[src/rtl/spi_seq_pkg.sv]
// Shared definitions for the SPI command sequencer: spi_top register map,
// CTRL bit positions, sequencer states and the CTRL word builder.
package spi_seq_pkg;

  localparam logic [4:0] ADDR_TX0     = 5'h00;
  localparam logic [4:0] ADDR_RX0     = 5'h00;
  localparam logic [4:0] ADDR_CTRL    = 5'h10;
  localparam logic [4:0] ADDR_DIVIDER = 5'h14;
  localparam logic [4:0] ADDR_SS      = 5'h18;

  localparam int CTRL_GO_BIT     = 8;
  localparam int CTRL_RX_NEG_BIT = 9;
  localparam int CTRL_TX_NEG_BIT = 10;
  localparam int CTRL_LSB_BIT    = 11;
  localparam int CTRL_IE_BIT     = 12;
  localparam int CTRL_ASS_BIT    = 13;

  localparam logic [31:0] CTRL_GO_MASK = 32'h1 << CTRL_GO_BIT;

  typedef enum logic [3:0] {
    IDLE,
    WR_DIV,
    WR_SS,
    WR_TX,
    WR_CTRL,
    WR_GO,
    POLL,
    RD_RX,
    RESP
  } seq_state_e;

  // mode is {lsb, tx_neg, rx_neg}; interrupts stay off, auto slave-select on.
  function automatic logic [31:0] ctrl_word(input logic [6:0] len, input logic [2:0] mode);
    logic [31:0] w;
    w                  = '0;
    w[6:0]             = len;
    w[CTRL_RX_NEG_BIT] = mode[0];
    w[CTRL_TX_NEG_BIT] = mode[1];
    w[CTRL_LSB_BIT]    = mode[2];
    w[CTRL_IE_BIT]     = 1'b0;
    w[CTRL_ASS_BIT]    = 1'b1;
    return w;
  endfunction

endpackage

[src/rtl/spi_seq_wb_access.sv]
// Single Wishbone read/write access engine. A start pulse launches one access;
// done pulses for one cycle after the ack, with rdata holding the read value.
module spi_seq_wb_access (
  input  logic        clk,
  input  logic        rst,
  input  logic        start,
  input  logic        we,
  input  logic [4:0]  addr,
  input  logic [31:0] wdata,
  output logic        busy,
  output logic        done,
  output logic [31:0] rdata,
  output logic        wb_cyc_o,
  output logic        wb_stb_o,
  output logic        wb_we_o,
  output logic [4:0]  wb_addr_o,
  output logic [3:0]  wb_sel_o,
  output logic [31:0] wb_data_o,
  input  logic [31:0] wb_data_i,
  input  logic        wb_ack_i
);

  assign busy = wb_cyc_o;

  // NOTE: sequential state uses non-blocking assignments only, so every
  // register samples values from before the edge regardless of block order.
  always_ff @(posedge clk) begin
    if (rst) begin
      wb_cyc_o  <= 1'b0;
      wb_stb_o  <= 1'b0;
      wb_we_o   <= 1'b0;
      wb_addr_o <= '0;
      wb_sel_o  <= '0;
      wb_data_o <= '0;
      done      <= 1'b0;
      rdata     <= '0;
    end else begin
      done <= 1'b0;
      if (wb_cyc_o) begin
        // Strobes drop on the ack edge, guaranteeing an idle cycle before the
        // next start can be honoured (start is gated by done upstream).
        if (wb_ack_i) begin
          wb_cyc_o <= 1'b0;
          wb_stb_o <= 1'b0;
          wb_sel_o <= '0;
          done     <= 1'b1;
          rdata    <= wb_data_i;
        end
      end else if (start) begin
        wb_cyc_o  <= 1'b1;
        wb_stb_o  <= 1'b1;
        wb_we_o   <= we;
        wb_addr_o <= addr;
        wb_data_o <= wdata;
        wb_sel_o  <= 4'hF;
      end
    end
  end

endmodule

[src/rtl/spi_cmd_sequencer.sv]
// Turns one SPI command into the spi_top register sequence (DIVIDER, SS, TX0,
// CTRL, GO), polls for completion and returns RX0, skipping unchanged config.
module spi_cmd_sequencer
  import spi_seq_pkg::*;
#(
  parameter int         POLL_LIMIT = 4096,
  parameter logic [4:0] RX_ADDR    = 5'h00
) (
  input  logic        wb_clk_in,
  input  logic        wb_rst_in,
  input  logic        cmd_valid,
  output logic        cmd_ready,
  input  logic [31:0] cmd_data,
  input  logic [6:0]  cmd_len,
  input  logic [2:0]  cmd_mode,
  input  logic [31:0] cmd_ss,
  input  logic [15:0] cmd_div,
  output logic        rsp_valid,
  input  logic        rsp_ready,
  output logic [31:0] rsp_data,
  output logic        rsp_err,
  output logic        wb_cyc_o,
  output logic        wb_stb_o,
  output logic        wb_we_o,
  output logic [4:0]  wb_addr_o,
  output logic [3:0]  wb_sel_o,
  output logic [31:0] wb_data_o,
  input  logic [31:0] wb_data_i,
  input  logic        wb_ack_i
);

  localparam int PW = $clog2(POLL_LIMIT + 1);
  localparam logic [PW-1:0] POLL_LAST = PW'(POLL_LIMIT - 1);

  seq_state_e state, state_nxt;

  logic [31:0] data_q, ss_q, ss_cache;
  logic [6:0]  len_q;
  logic [2:0]  mode_q;
  logic [15:0] div_q, div_cache;
  logic        div_valid, ss_valid;
  logic [PW-1:0] poll_cnt;

  logic        acc_req, acc_start, acc_we, acc_busy, acc_done;
  logic [4:0]  acc_addr;
  logic [31:0] acc_wdata, acc_rdata, ctrl_q;
  logic        div_miss_in, ss_miss_in, ss_miss_q, poll_busy, poll_timeout;

  assign cmd_ready    = (state == IDLE);
  assign rsp_valid    = (state == RESP);
  assign ctrl_q       = ctrl_word(len_q, mode_q);
  assign div_miss_in  = !div_valid || (cmd_div != div_cache);
  assign ss_miss_in   = !ss_valid || (cmd_ss != ss_cache);
  assign ss_miss_q    = !ss_valid || (ss_q != ss_cache);
  assign poll_busy    = acc_rdata[CTRL_GO_BIT];
  assign poll_timeout = (state == POLL) && acc_done && poll_busy && (poll_cnt == POLL_LAST);
  // done gates start so the engine is not relaunched in the cycle its result is consumed.
  assign acc_start    = acc_req && !acc_busy && !acc_done;

  always_ff @(posedge wb_clk_in) begin
    if (wb_rst_in) state <= IDLE;
    else           state <= state_nxt;
  end

  always_comb begin
    // NOTE: every output gets a default before the case, so no path can
    // leave one unassigned and infer a latch.
    state_nxt = state;
    acc_req   = 1'b0;
    acc_we    = 1'b0;
    acc_addr  = '0;
    acc_wdata = '0;
    unique case (state)
      IDLE: begin
        if (cmd_valid) begin
          if (div_miss_in)     state_nxt = WR_DIV;
          else if (ss_miss_in) state_nxt = WR_SS;
          else                 state_nxt = WR_TX;
        end
      end
      WR_DIV: begin
        acc_req   = 1'b1;
        acc_we    = 1'b1;
        acc_addr  = ADDR_DIVIDER;
        acc_wdata = {16'h0, div_q};
        if (acc_done) state_nxt = ss_miss_q ? WR_SS : WR_TX;
      end
      WR_SS: begin
        acc_req   = 1'b1;
        acc_we    = 1'b1;
        acc_addr  = ADDR_SS;
        acc_wdata = ss_q;
        if (acc_done) state_nxt = WR_TX;
      end
      WR_TX: begin
        acc_req   = 1'b1;
        acc_we    = 1'b1;
        acc_addr  = ADDR_TX0;
        acc_wdata = data_q;
        if (acc_done) state_nxt = WR_CTRL;
      end
      WR_CTRL: begin
        acc_req   = 1'b1;
        acc_we    = 1'b1;
        acc_addr  = ADDR_CTRL;
        acc_wdata = ctrl_q;
        if (acc_done) state_nxt = WR_GO;
      end
      WR_GO: begin
        acc_req   = 1'b1;
        acc_we    = 1'b1;
        acc_addr  = ADDR_CTRL;
        acc_wdata = ctrl_q | CTRL_GO_MASK;
        if (acc_done) state_nxt = POLL;
      end
      POLL: begin
        acc_req  = 1'b1;
        acc_addr = ADDR_CTRL;
        if (acc_done) begin
          if (!poll_busy)        state_nxt = RD_RX;
          else if (poll_timeout) state_nxt = RESP;
        end
      end
      RD_RX: begin
        acc_req  = 1'b1;
        acc_addr = RX_ADDR;
        if (acc_done) state_nxt = RESP;
      end
      RESP: begin
        if (rsp_ready) state_nxt = IDLE;
      end
      default: state_nxt = IDLE;
    endcase
  end

  always_ff @(posedge wb_clk_in) begin
    if (wb_rst_in) begin
      data_q    <= '0;
      len_q     <= '0;
      mode_q    <= '0;
      ss_q      <= '0;
      div_q     <= '0;
      ss_cache  <= '0;
      div_cache <= '0;
      div_valid <= 1'b0;
      ss_valid  <= 1'b0;
      poll_cnt  <= '0;
      rsp_data  <= '0;
      rsp_err   <= 1'b0;
    end else begin
      if (cmd_valid && cmd_ready) begin
        data_q   <= cmd_data;
        len_q    <= cmd_len;
        mode_q   <= cmd_mode;
        ss_q     <= cmd_ss;
        div_q    <= cmd_div;
        poll_cnt <= '0;
      end
      if (acc_done) begin
        unique case (state)
          WR_DIV: begin
            div_cache <= div_q;
            div_valid <= 1'b1;
          end
          WR_SS: begin
            ss_cache <= ss_q;
            ss_valid <= 1'b1;
          end
          POLL: begin
            if (poll_busy) poll_cnt <= poll_cnt + 1'b1;
            // A hung transfer leaves spi_top in an unknown state; force a full rewrite.
            if (poll_timeout) begin
              rsp_data  <= '0;
              rsp_err   <= 1'b1;
              div_valid <= 1'b0;
              ss_valid  <= 1'b0;
            end
          end
          RD_RX: begin
            rsp_data <= acc_rdata;
            rsp_err  <= 1'b0;
          end
          default: ;
        endcase
      end
    end
  end

  spi_seq_wb_access u_access (
    .clk       (wb_clk_in),
    .rst       (wb_rst_in),
    .start     (acc_start),
    .we        (acc_we),
    .addr      (acc_addr),
    .wdata     (acc_wdata),
    .busy      (acc_busy),
    .done      (acc_done),
    .rdata     (acc_rdata),
    .wb_cyc_o  (wb_cyc_o),
    .wb_stb_o  (wb_stb_o),
    .wb_we_o   (wb_we_o),
    .wb_addr_o (wb_addr_o),
    .wb_sel_o  (wb_sel_o),
    .wb_data_o (wb_data_o),
    .wb_data_i (wb_data_i),
    .wb_ack_i  (wb_ack_i)
  );

endmodule

[config.mk]
export PLATFORM = ihp-sg13g2
export DESIGN_NAME = spi_cmd_sequencer
export DESIGN_NICKNAME = d
export VERILOG_FILES = /design/src/rtl/spi_seq_pkg.sv /design/src/rtl/spi_seq_wb_access.sv /design/src/rtl/spi_cmd_sequencer.sv
export SDC_FILE = /design/constraint.sdc
export NUM_CORES = 1
export LEC_CHECK = 0
export ABC_AREA = 1
export BUFFER_PORTS_ARGS = -buffer_cell sg13g2_buf_2
export CORE_ASPECT_RATIO = 1.75
export CORE_MARGIN = 20
export CORE_UTILIZATION = 30
export CTS_CLUSTER_DIAMETER = 30
export CTS_CLUSTER_SIZE = 8
export DETAILED_ROUTE_END_ITERATION = 8
export PLACE_DENSITY = 0.51
export SETUP_SLACK_MARGIN = 0.2
export SLEW_MARGIN = 20
export SYNTH_ARGS = -nofsm -noshare
export SYNTH_HDL_FRONTEND = slang
export SYNTH_SLANG_ARGS = --single-unit
[constraint.sdc]
create_clock -name wb_clk_in -period 3.32 [get_ports wb_clk_in]
set_input_delay 0.664 -clock wb_clk_in [delete_from_list [all_inputs] [get_ports wb_clk_in]]
set_output_delay 0.664 -clock wb_clk_in [all_outputs]
set_load 0.02 [all_outputs]
==> Word level (Yosys, flattened, before mapping) <==
Cells that the tools add are included.
{ "op_classes": {"addsub": 1, "multipliers": 0, "div": 0, "order_cmp": 0, "eq_ne": 24, "n_shift": 0, "muxes": 40, "n_bitwise": 1, "reduce_logical": 31} }
{ "ops": {"columns": ["operator", "n"], "rows": [
  ["one-hot mux 32 bit (5 select lines)", 1],
  ["!= test 32 bit", 2],
  ["one-hot mux 32 bit (2 select lines)", 1],
  ["2-to-1 mux 4 bit", 14],
  ["2-to-1 mux 13 bit", 4],
  ["one-hot mux 4 bit (9 select lines)", 1],
  ["2-to-1 mux 32 bit", 1],
  ["equality test 4 x 3 -> 1 bit (second input constant)", 4],
  ["!= test 16 bit", 1],
  ["!= test 2 x 1 -> 1 bit (second input constant)", 8],
  ["one-hot mux 5 bit (3 select lines)", 1],
  ["adder 13 x 1 -> 13 bit (second input constant)", 1],
  ["equality test 13 x 12 -> 1 bit (second input constant)", 1],
  ["2-to-1 mux 1 bit", 13],
  ["AND reduction 10 bit", 1],
  ["AND reduction 2 bit", 5],
  ["AND reduction 3 bit", 3],
  ["equality test 4 x 2 -> 1 bit (second input constant)", 2],
  ["nonzero test 2 bit", 4],
  ["OR reduction 7 bit", 1],
  ["logical AND 1 bit", 6],
  ["!= test 2 bit (second input constant)", 3],
  ["one-hot mux 1 bit (2 select lines)", 3],
  ["OR reduction 5 bit", 1],
  ["10 further kinds", 15]
]} }
{ "totals": {"register_bits": 267, "latchBits": 0, "ram_bits": 0, "mem_bits_ro": 0, "inputBits": 127, "out_inout_bits": 79, "wordCells": 118, "mem_count": 0} }

==> Longest topological paths before layout <==
Gate-level depths: netlist of the first run.
{ "depth": {"depth_word": 8, "depth_mapped": 15, "mapped_depth_nobuf": 12} }

==> Cells and area by module <==
Synthesis of the first run repeated with hierarchy kept, for this count alone.
{ "unflattened": {"cells_unflattened": 1571, "area_unflattened_um2": 23888.6} }
{ "modules_own_cells": {"columns": ["module", "n_inst", "cells_each", "area_per_inst_um2", "seq_area_each_um2"], "rows": [
  ["spi_cmd_sequencer", 1, 1174, 17732.4, 9307.9],
  ["spi_seq_wb_access", 1, 397, 6156.3, 3576.2]
]} }

==> Worst setup path before layout of the first run <==
OpenSTA, ideal clock, no wires.
{ "synth_timing": {"kind": "in2reg", "from": "input port wb_rst_in", "to": "register rsp_data[21]", "setup_time_ns": 0.120, "arrival_ns": 1.430, "t_required_ns": 3.200, "slack_ns": 1.771, "stages": 7, "cell_sequence": "buf_1 > inv_1 > buf_1 > buf_1 > buf_1 > nand2_1 > nor2_2"} }
{ "synth_lines": {"columns": ["item", "line", "rtl"], "rows": [
  ["from (decl)", "spi_cmd_sequencer.sv:10", "input logic wb_rst_in,"],
  ["to (signal assigned)", "spi_cmd_sequencer.sv:180", "rsp_data <= acc_rdata;"],
  ["to (decl)", "spi_cmd_sequencer.sv:20", "output logic [31:0] rsp_data,"]
]} }

==> Worst setup path after layout of the first run <==
{ "layout_timing": {"from": "register state[1]", "to": "register data_q[29]"} }
{ "layout_via": {"elab_chain_cells": 2} }
{ "layout_lines": {"columns": ["item", "line", "rtl"], "rows": [
  ["from (decl)", "spi_cmd_sequencer.sv:35", "seq_state_e state, state_nxt;"],
  ["from (signal assigned)", "spi_cmd_sequencer.sv:62", "else state <= state_nxt;"],
  ["logical NOT 4 bit", "spi_cmd_sequencer.sv:49", "assign cmd_ready = (state == IDLE);"],
  ["logical AND 1 bit", "spi_cmd_sequencer.sv:151", "if (cmd_valid && cmd_ready) begin"],
  ["to (signal assigned)", "spi_cmd_sequencer.sv:152", "data_q <= cmd_data;"],
  ["to (decl)", "spi_cmd_sequencer.sv:37", "logic [31:0] data_q, ss_q, ss_cache;"]
]} }
Every way passes these cells.
A chain may end at the register's enable or synchronous reset.

==> metrics.csv, run 1 <==
metric,value,unit
status,finished with violations,
failing checks,max-fanout violations,
Die Ht,409,um
final setup margin,1060,ps
crit start category,flip-flop,
DRC,0,
n_taps,0,
YS warnings,1,
#FFs+latches synth,261,
Synth-to-Final Area Change,33.3,%
Leak,2980,nW
share of the synthesized area in the top cell type,0.547,
Synth area leaders,"dfrbpq_1 (55%), a21oi_1 (7.8%), o21ai_1 (7.7%), nand2_1 (6.6%), inv_1 (4.4%)",
"Setup violations, final",0,
gr ovfl total,0,
DR iter-0 viols,503,
CP max stage delay,470,ps
fmax,443,MHz
vias in the first global route,11600,
max-fanout violation count,1,
"commonest non-fill, non-tap cells in the layout","dfrbpq_1 (261), tiehi (261), nand2_1 (214)",
Final Total Pwr,0.0118,W
"Seq/Total Area, Yosys",0.547,
Least-Margin Pin Slew,585,ps
Avg Synthesized Cell Area,15.5,um^2
clk sink count,261,
cell breakdown of the critical path,nor3_1 -> inv_1 -> nor2_1 -> inv_1 -> nor2_1 -> buf_1 -> buf_1 -> buf_1 -> buf_1 -> o21ai_1 -> a21oi_1,
Crit Path Max Fanout,8,
clock power share,0.438,
# rows,96,
Comb pwr share,0.119,
Hold WC Path Type,flip-flop to flip-flop,
largest net degree at the start of global routing,17,
Final Hold Fails,0,
cell taking the most area after synthesis,dfrbpq_1,
final core utilization,0.407,
PortBufs,203,
reg2reg setup slack,1060,ps
Worst Clk Skew,7.63,ps
CP Class,flip-flop to flip-flop,
Final min period,2260,ps
Layout Nets,2206,
Die Wd,251,um
post_cts resized,0,
Worst path most repeated cell,buf_1,
Total Neg Setup Slack,0,ps
Core Area,0.0765,mm^2
via count,11200,
gpl congestion,0.509,
RSZ-0062 raised after global routing,false,
"wirelength, routed",57100,um
Post-Place Worst Slack,929,ps
Die ar.,0.103,mm^2
CP Data Arrival Time,2440,ps
post-synth cell types,34,
Final HPWL DP,46800,um
ant diodes,0,
CP max-delay cell,nor2_1,
"Period Utilization, post-route",0.680,
Starting Density,0.306,
initial antenna violation count,0,
TritonRoute pass-1 iters,4,
I/O pin cnt,206,
CTS clock-pin slew for the worst setup and hold paths,20,ps
Max rail drop VDD,8560,uV
first-pass GRT wire length,84800,um
CTS tree,built,
post-CTS setup repair buffer count,0,
max cap viols,0,
cts hold-fix bufs,0,
post-synthesis cell count,1510,
relative slew slack,0.767,
worst skew pair latency,310,ps
Tot GR Track Use,0.0739,
drt wl/cell,27.0,um
Pins Over Slew Limit,0,
Sw Ratio,0.220,
via-per-instance ratio,5.31,
antenna-violating nets left,0,
crit end category,flip-flop,
NetSw,0.00261,W
CP Data Required Time,3500,ps
Seq pwr share,0.444,
Hold WS,293,ps
internal power,0.00922,W
H-tree levels,4,
synthesized area,0.0234,mm^2
Longest Clk Path Bufs,3,
pwr/cell area,380,mW/mm^2
share of layout cells above drive strength 1,0.163,
CTS root buf,buf_16,
Num CTS Buffers,81,
[stage by stage]
step,std cells,area [um^2]
global route,2115,31200
finish,2115,31200
global placement,1996,27000
detailed placement,1996,27000
floorplan,1771,25300
CTS,2115,31200
[cell type report]
type | count | area, um^2
tie cells | 263 | 1910
clock buffers | 89 | 3930
multi-input cells | 957 | 8570
clock inverters | 30 | 187
flip-flops and latches | 261 | 12800
repair buffers | 322 | 2710
fillers | 4922 | 45300
inverters | 193 | 1070
[critical path, delay by kind of cell (launching register included)]
kind / cells / cell delay (ps)
AO/OA/AOI/OAI: 2 / 190
AND/OR/NAND/NOR: 3 / 750
buffers and inverters: 6 / 960
flip-flops: 1 / 230
[cells in the mapped netlist]
| cell type | count |
|---|---|
| tiehi | 1 |
| inv_1 | 189 |
| and3_1 | 1 |
| nor2b_1 | 13 |
| nor2_2 | 29 |
| xnor2_1 | 22 |
| nand2_2 | 2 |
| buf_4 | 2 |
| tielo | 1 |
| inv_2 | 3 |
| o21ai_1 | 199 |
| xor2_1 | 19 |
| or3_1 | 1 |
| buf_16 | 2 |
| buf_2 | 34 |
| buf_1 | 54 |
| nor4_1 | 2 |
| nor3_1 | 24 |
| nor2_1 | 107 |
| nand2_1 | 214 |
| nand2b_1 | 13 |
| inv_8 | 1 |
| a22oi_1 | 36 |
| a21oi_2 | 2 |
| a221oi_1 | 15 |
| nand4_1 | 3 |
| or2_1 | 1 |
| nand2b_2 | 2 |
| dfrbpq_1 | 261 |
| nand3_1 | 48 |
| a21oi_1 | 202 |
| and2_1 | 1 |
| buf_8 | 5 |
| nor2b_2 | 1 |
[path summary, 6_finish.rpt]
check | endpoint | from | cells past startpoint
max | data_q[29] | state[1] | 11
min | div_cache[11] | div_cache[11] | 2
max reg2reg | data_q[29] | state[1] | 11
min reg2reg | div_cache[11] | div_cache[11] | 2
[state kept, by name, summed over array words and instances (netlist names), 3 cells and up]
name and cells:
data_q 32, div_cache 16, div_q 16, len_q 7, mode_q 3, poll_cnt 13
rsp_data 32, ss_cache 32, ss_q 32, state 4, u_access.rdata 32, u_access.wb_addr_o 3
u_access.wb_data_o 32
[power groups by stage]
stage / Clock, W / Combinational (W) / Sequential, W
detailed placement: 0 / 0.00141 / 0.00528
global placement: 0 / 0.00140 / 0.00528
finish: 0.00518 / 0.00141 / 0.00525
global route: 0.00537 / 0.00159 / 0.00530
floorplan: 0 / 0.000894 / 0.00518
CTS: 0.00522 / 0.00142 / 0.00526
[kinds of logic (layout without fill, tap and decap cells)]
| kind of cell | count (synthesis) | after routing | share of synthesized area |
|---|---|---|---|
| simple gates | 462 | 462 | 0.158 |
| xor+xnor | 41 | 41 | 0.0255 |
| flops | 261 | 261 | 0.547 |
| buf+inv | 290 | 634 | 0.0859 |
| compound gates | 454 | 454 | 0.183 |
| other cells | 2 | 263 | 0.000621 |
[metal layers]
layer / track usage / routed length, um / vias to the layer above / share of wire
Metal5: 0 / 14 / - / 0.00025
Metal4: 0.000378 / 1050 / 3 / 0.018
Metal3: 0.111 / 24300 / 157 / 0.43
Metal2: 0.192 / 31800 / 4974 / 0.56
Metal1: - / - / 6089 / -
Note: power is estimated with default switching activity, not from simulation.
==> run 2, diff against run 1 <==
--- a/config.mk
+++ b/config.mk
@@ -5,7 +5,7 @@
 export SDC_FILE = /design/constraint.sdc
 export NUM_CORES = 1
 export LEC_CHECK = 0
-export ABC_AREA = 1
+export ABC_AREA = 0
 export BUFFER_PORTS_ARGS = -buffer_cell sg13g2_buf_2
 export CORE_ASPECT_RATIO = 1.75
 export CORE_MARGIN = 20
==> constraint.sdc (replaced) <==
create_clock -name wb_clk_in -period 2.2 [get_ports wb_clk_in]
set_input_delay 0.44 -clock wb_clk_in [delete_from_list [all_inputs] [get_ports wb_clk_in]]
set_output_delay 0.44 -clock wb_clk_in [all_outputs]
set_load 0.02 [all_outputs]
==> run 2 against run 1 <==
Effect of this change:
- the run still ends with max-fanout violations unresolved
- clock-buffer cell count down 1
- wire length down 1.9%
- via count down 6.7%
- worst hold slack better by 1.9 ps
- worst setup slack worse by 650 ps
- power up 55%
- maximum frequency up 27%
- critical path depth down 2
- synthesized cell count down 13%
- clock skew up 5.8 ps
==> metrics.csv, run 2 <==
metric,value,unit,change
status,finished with violations,,unchanged
failing checks,max-fanout violations,,unchanged
CTS root buf,buf_16,,unchanged
I/O pin cnt,206,,unchanged
first-pass GRT wire length,83400,um,was 84800 um
fmax,561,MHz,was 443 MHz
mux share of post-synthesis cell area,0.00569,,was 0
Tot GR Track Use,0.0755,,was 0.0739
TritonRoute pass-1 iters,5,,was 4
CTS tree,built,,unchanged
Final Hold Fails,0,,unchanged
Starting Density,0.305,,was 0.306
max cap viols,0,,unchanged
CP max-delay cell,nand3b_1,,was nor2_1
pwr/cell area,602,mW/mm^2,was 380 mW/mm^2
post-synthesis cell count,1309,,was 1510
Hold Crit Start,rsp_data[23],,was div_cache[11]
share of the synthesized area in the top cell type,0.573,,was 0.547
cts hold-fix bufs,0,,unchanged
"wirelength, routed",56000,um,was 57100 um
post-CTS setup repair buffer count,0,,unchanged
Crit Path Max Fanout,8,,unchanged
share of layout cells above drive strength 1,0.169,,was 0.163
via count,10500,,was 11.2k
cell taking the most area after synthesis,dfrbpq_1,,unchanged
antenna-violating nets left,0,,unchanged
multi-input logic area,0.00832,mm^2,was 0.00857 mm^2
gr ovfl total,0,,unchanged
initial antenna violation count,0,,unchanged
synthesized area,0.0223,mm^2,was 0.0234 mm^2
Total Neg Setup Slack,0,ps,unchanged
critical path depth,9,,was 11
CP Data Arrival Time,1960,ps,was 2440 ps
Compound-Gate Fraction of Synth Area,0.132,,was 0.183
most common cell in the synthesized netlist,nand2_1,,was dfrbpq_1
Synth-to-Final Area Change,36.2,%,was 33.3%
Die Ht,401,um,was 409 um
top_reg_cell synth,dfrbpq_1,,unchanged
crit start category,flip-flop,,unchanged
"Setup violations, final",0,,unchanged
via-per-instance ratio,5.41,,was 5.31
Layout Nets,2025,,was 2206
Worst Setup SP,state[2],,was state[1]
largest net degree at the start of global routing,17,,unchanged
Hold WC Path Type,flip-flop to flip-flop,,unchanged
Die ar.,0.0986,mm^2,was 0.103 mm^2
"commonest non-fill, non-tap cells in the layout","nand2_1 (335), dfrbpq_1 (261), tiehi (261)",,"was dfrbpq_1 (261), tiehi (261), nand2_1 (214)"
"Seq/Total Area, Yosys",0.573,,was 0.547
Leak,2840,nW,was 2980 nW
FF-to-FF path depth,9,,was 11
CTS clock-pin slew for the worst setup and hold paths,20,ps,about the same
DR iter-0 viols,477,,was 503
CP max stage delay,230,ps,was 470 ps
clk sink count,261,,unchanged
drt wl/cell,28.9,um,was 27.0 um
RSZ-0062 raised after global routing,false,,unchanged
Worst Clk Skew,13.4,ps,was 7.63 ps
post-synth cell types,34,,unchanged
Avg Synthesized Cell Area,17.0,um^2,was 15.5 um^2
final setup margin,417,ps,was 1060 ps
# rows,94,,was 96
"Period Utilization, post-route",0.810,,was 0.680
Final min period,1780,ps,was 2260 ps
gpl congestion,0.535,,was 0.509
Simple-Gate Fraction of Synth Area,0.180,,was 0.158
Worst path most repeated cell,buf_1,,unchanged
Final HPWL DP,45700,um,was 46800 um
CP Data Required Time,2380,ps,was 3500 ps
Core Area,0.0732,mm^2,was 0.0765 mm^2
Post-DP Area,0.0263,mm^2,was 0.0270 mm^2
Die Wd,246,um,was 251 um
ant diodes,0,,unchanged
Fill cells,4538,,was 4922
Post-Place Worst Slack,427,ps,was 929 ps
PortBufs,203,,unchanged
max-fanout violation count,1,,unchanged
WHS Path Cells,2,,unchanged
Longest Clk Path Bufs,3,,unchanged
R2R Path Start,state[2],,was state[1]
Num CTS Buffers,79,,was 81
CP bufs+invs,3,,was 6
Pins Over Slew Limit,0,,unchanged
DRC,0,,unchanged
n_taps,0,,unchanged
cell breakdown of the critical path,buf_1 -> nand2_2 -> nor4_2 -> nand3b_1 -> a21oi_2 -> buf_2 -> buf_1 -> nand3_1 -> a21oi_1,,was nor3_1 -> inv_1 -> nor2_1 -> inv_1 -> nor2_1 -> buf_1 -> buf_1 -> buf_1 -> buf_1 -> o21ai_1 -> a21oi_1
#FFs+latches synth,261,,unchanged
cell area after layout,0.0304,mm^2,was 0.0312 mm^2
Least-Margin Pin Slew,409,ps,was 585 ps
CP Class,flip-flop to flip-flop,,unchanged
top post-synthesis cells by count,"nand2_1 (335), dfrbpq_1 (261), a21oi_1 (189)",,"was dfrbpq_1 (261), nand2_1 (214), a21oi_1 (202)"
post-synthesis xor/xnor area fraction,0.0553,,was 0.0255
largest family of logic cells by synthesized area,simple AND/OR/NAND/NOR gates,,was compound AO/OA/AOI/OAI gates
"leading cell type in the layout, fill and taps excluded",nand2_1,,
relative slew slack,0.837,,was 0.767
YS warnings,1,,unchanged
Synth area leaders,"dfrbpq_1 (57%), nand2_1 (11%), a21oi_1 (7.7%), xnor2_1 (4.0%), buf_1 (2.8%)",,"was dfrbpq_1 (55%), a21oi_1 (7.8%), o21ai_1 (7.7%), nand2_1 (6.6%), inv_1 (4.4%)"
worst skew pair latency,320,ps,was 310 ps
H-tree levels,4,,unchanged
crit end category,flip-flop,,unchanged
vias in the first global route,11100,,was 11.6k
post_cts resized,0,,unchanged
critical path's top delay family,simple AND/OR/NAND/NOR gates,,was buffers and inverters
FF+latch area,0.0128,mm^2,unchanged
Max rail drop VDD,10500,uV,was 8560 uV
run 2: cell types whose count changed in the layout (fill, tap and decap cells not counted), moves of 10 or more:
cell      before  now
a22oi_1       36   49
nand4_1        3   19
inv_1        206   60
nor2_1       107   42
xnor2_1       22   62
nand2b_1      13    2
a221oi_1      15   41
nor2_2        29    1
buf_2        203  214
a21oi_1      202  189
nor4_1         2   12
nand2_1      214  335
o21ai_1      199    5
buf_1        119  142
run 2: worst reg2reg max path: stages (launching register included):
cell and delay (ps):
dfrbpq_1 210, buf_1 150, nand2_2 120, nor4_2 170, nand3b_1 230, a21oi_2 220, buf_2 170, buf_1 180
nand3_1 120, a21oi_1 90
run 2: path summary, 6_finish.rpt:
kind / endpoint / slack (ps)
worst max-delay path: rsp_data[29] / 420
worst min register to register: rsp_data[23] / 290
worst min-delay path: rsp_data[23] / 290
worst max register to register: rsp_data[29] / 420
run 2: cell type report:
class                           count  area share
Sequential cell                   261       0.421
Multi-Input combinational cell    887       0.274
Clock buffer                       88       0.128
Timing Repair Buffer              357      0.0983
Tie cell                          263      0.0628
Inverter                           49     0.00878
Clock inverter                     31     0.00735
run 2: power by group:
part	switching [W]	total (W)	internal, W
registers	0.000376	0.00772	0.00735
logic	0.00183	0.00279	0.000958
clock network	0.00209	0.00779	0.00569
total	0.00429	0.0183	0.0140
run 2: kinds of logic after synthesis:
kind of cell / after synthesis
other cells: 2
compound gates: 288
simple gates: 507
xor+xnor: 85
mux: 7
buf+inv: 159
flops: 261
run 2: per-layer routing:
layer / global-route usage / wire, um
Metal2: 0.194 / 30800
Metal3: 0.116 / 24100
Metal4: 0.00110 / 1030
Metal5: 0 / 11
run 2: per-stage QoR:
stage               cells  hold WS [ps]   util  total power (W)
floorplan            1570           278      -          0.00939
global placement     1817           283  0.359           0.0106
detailed placement   1817           290  0.359           0.0106
CTS                  1936           240  0.415           0.0184
global route         1936           220  0.415           0.0190
finish               1936           295  0.415           0.0183
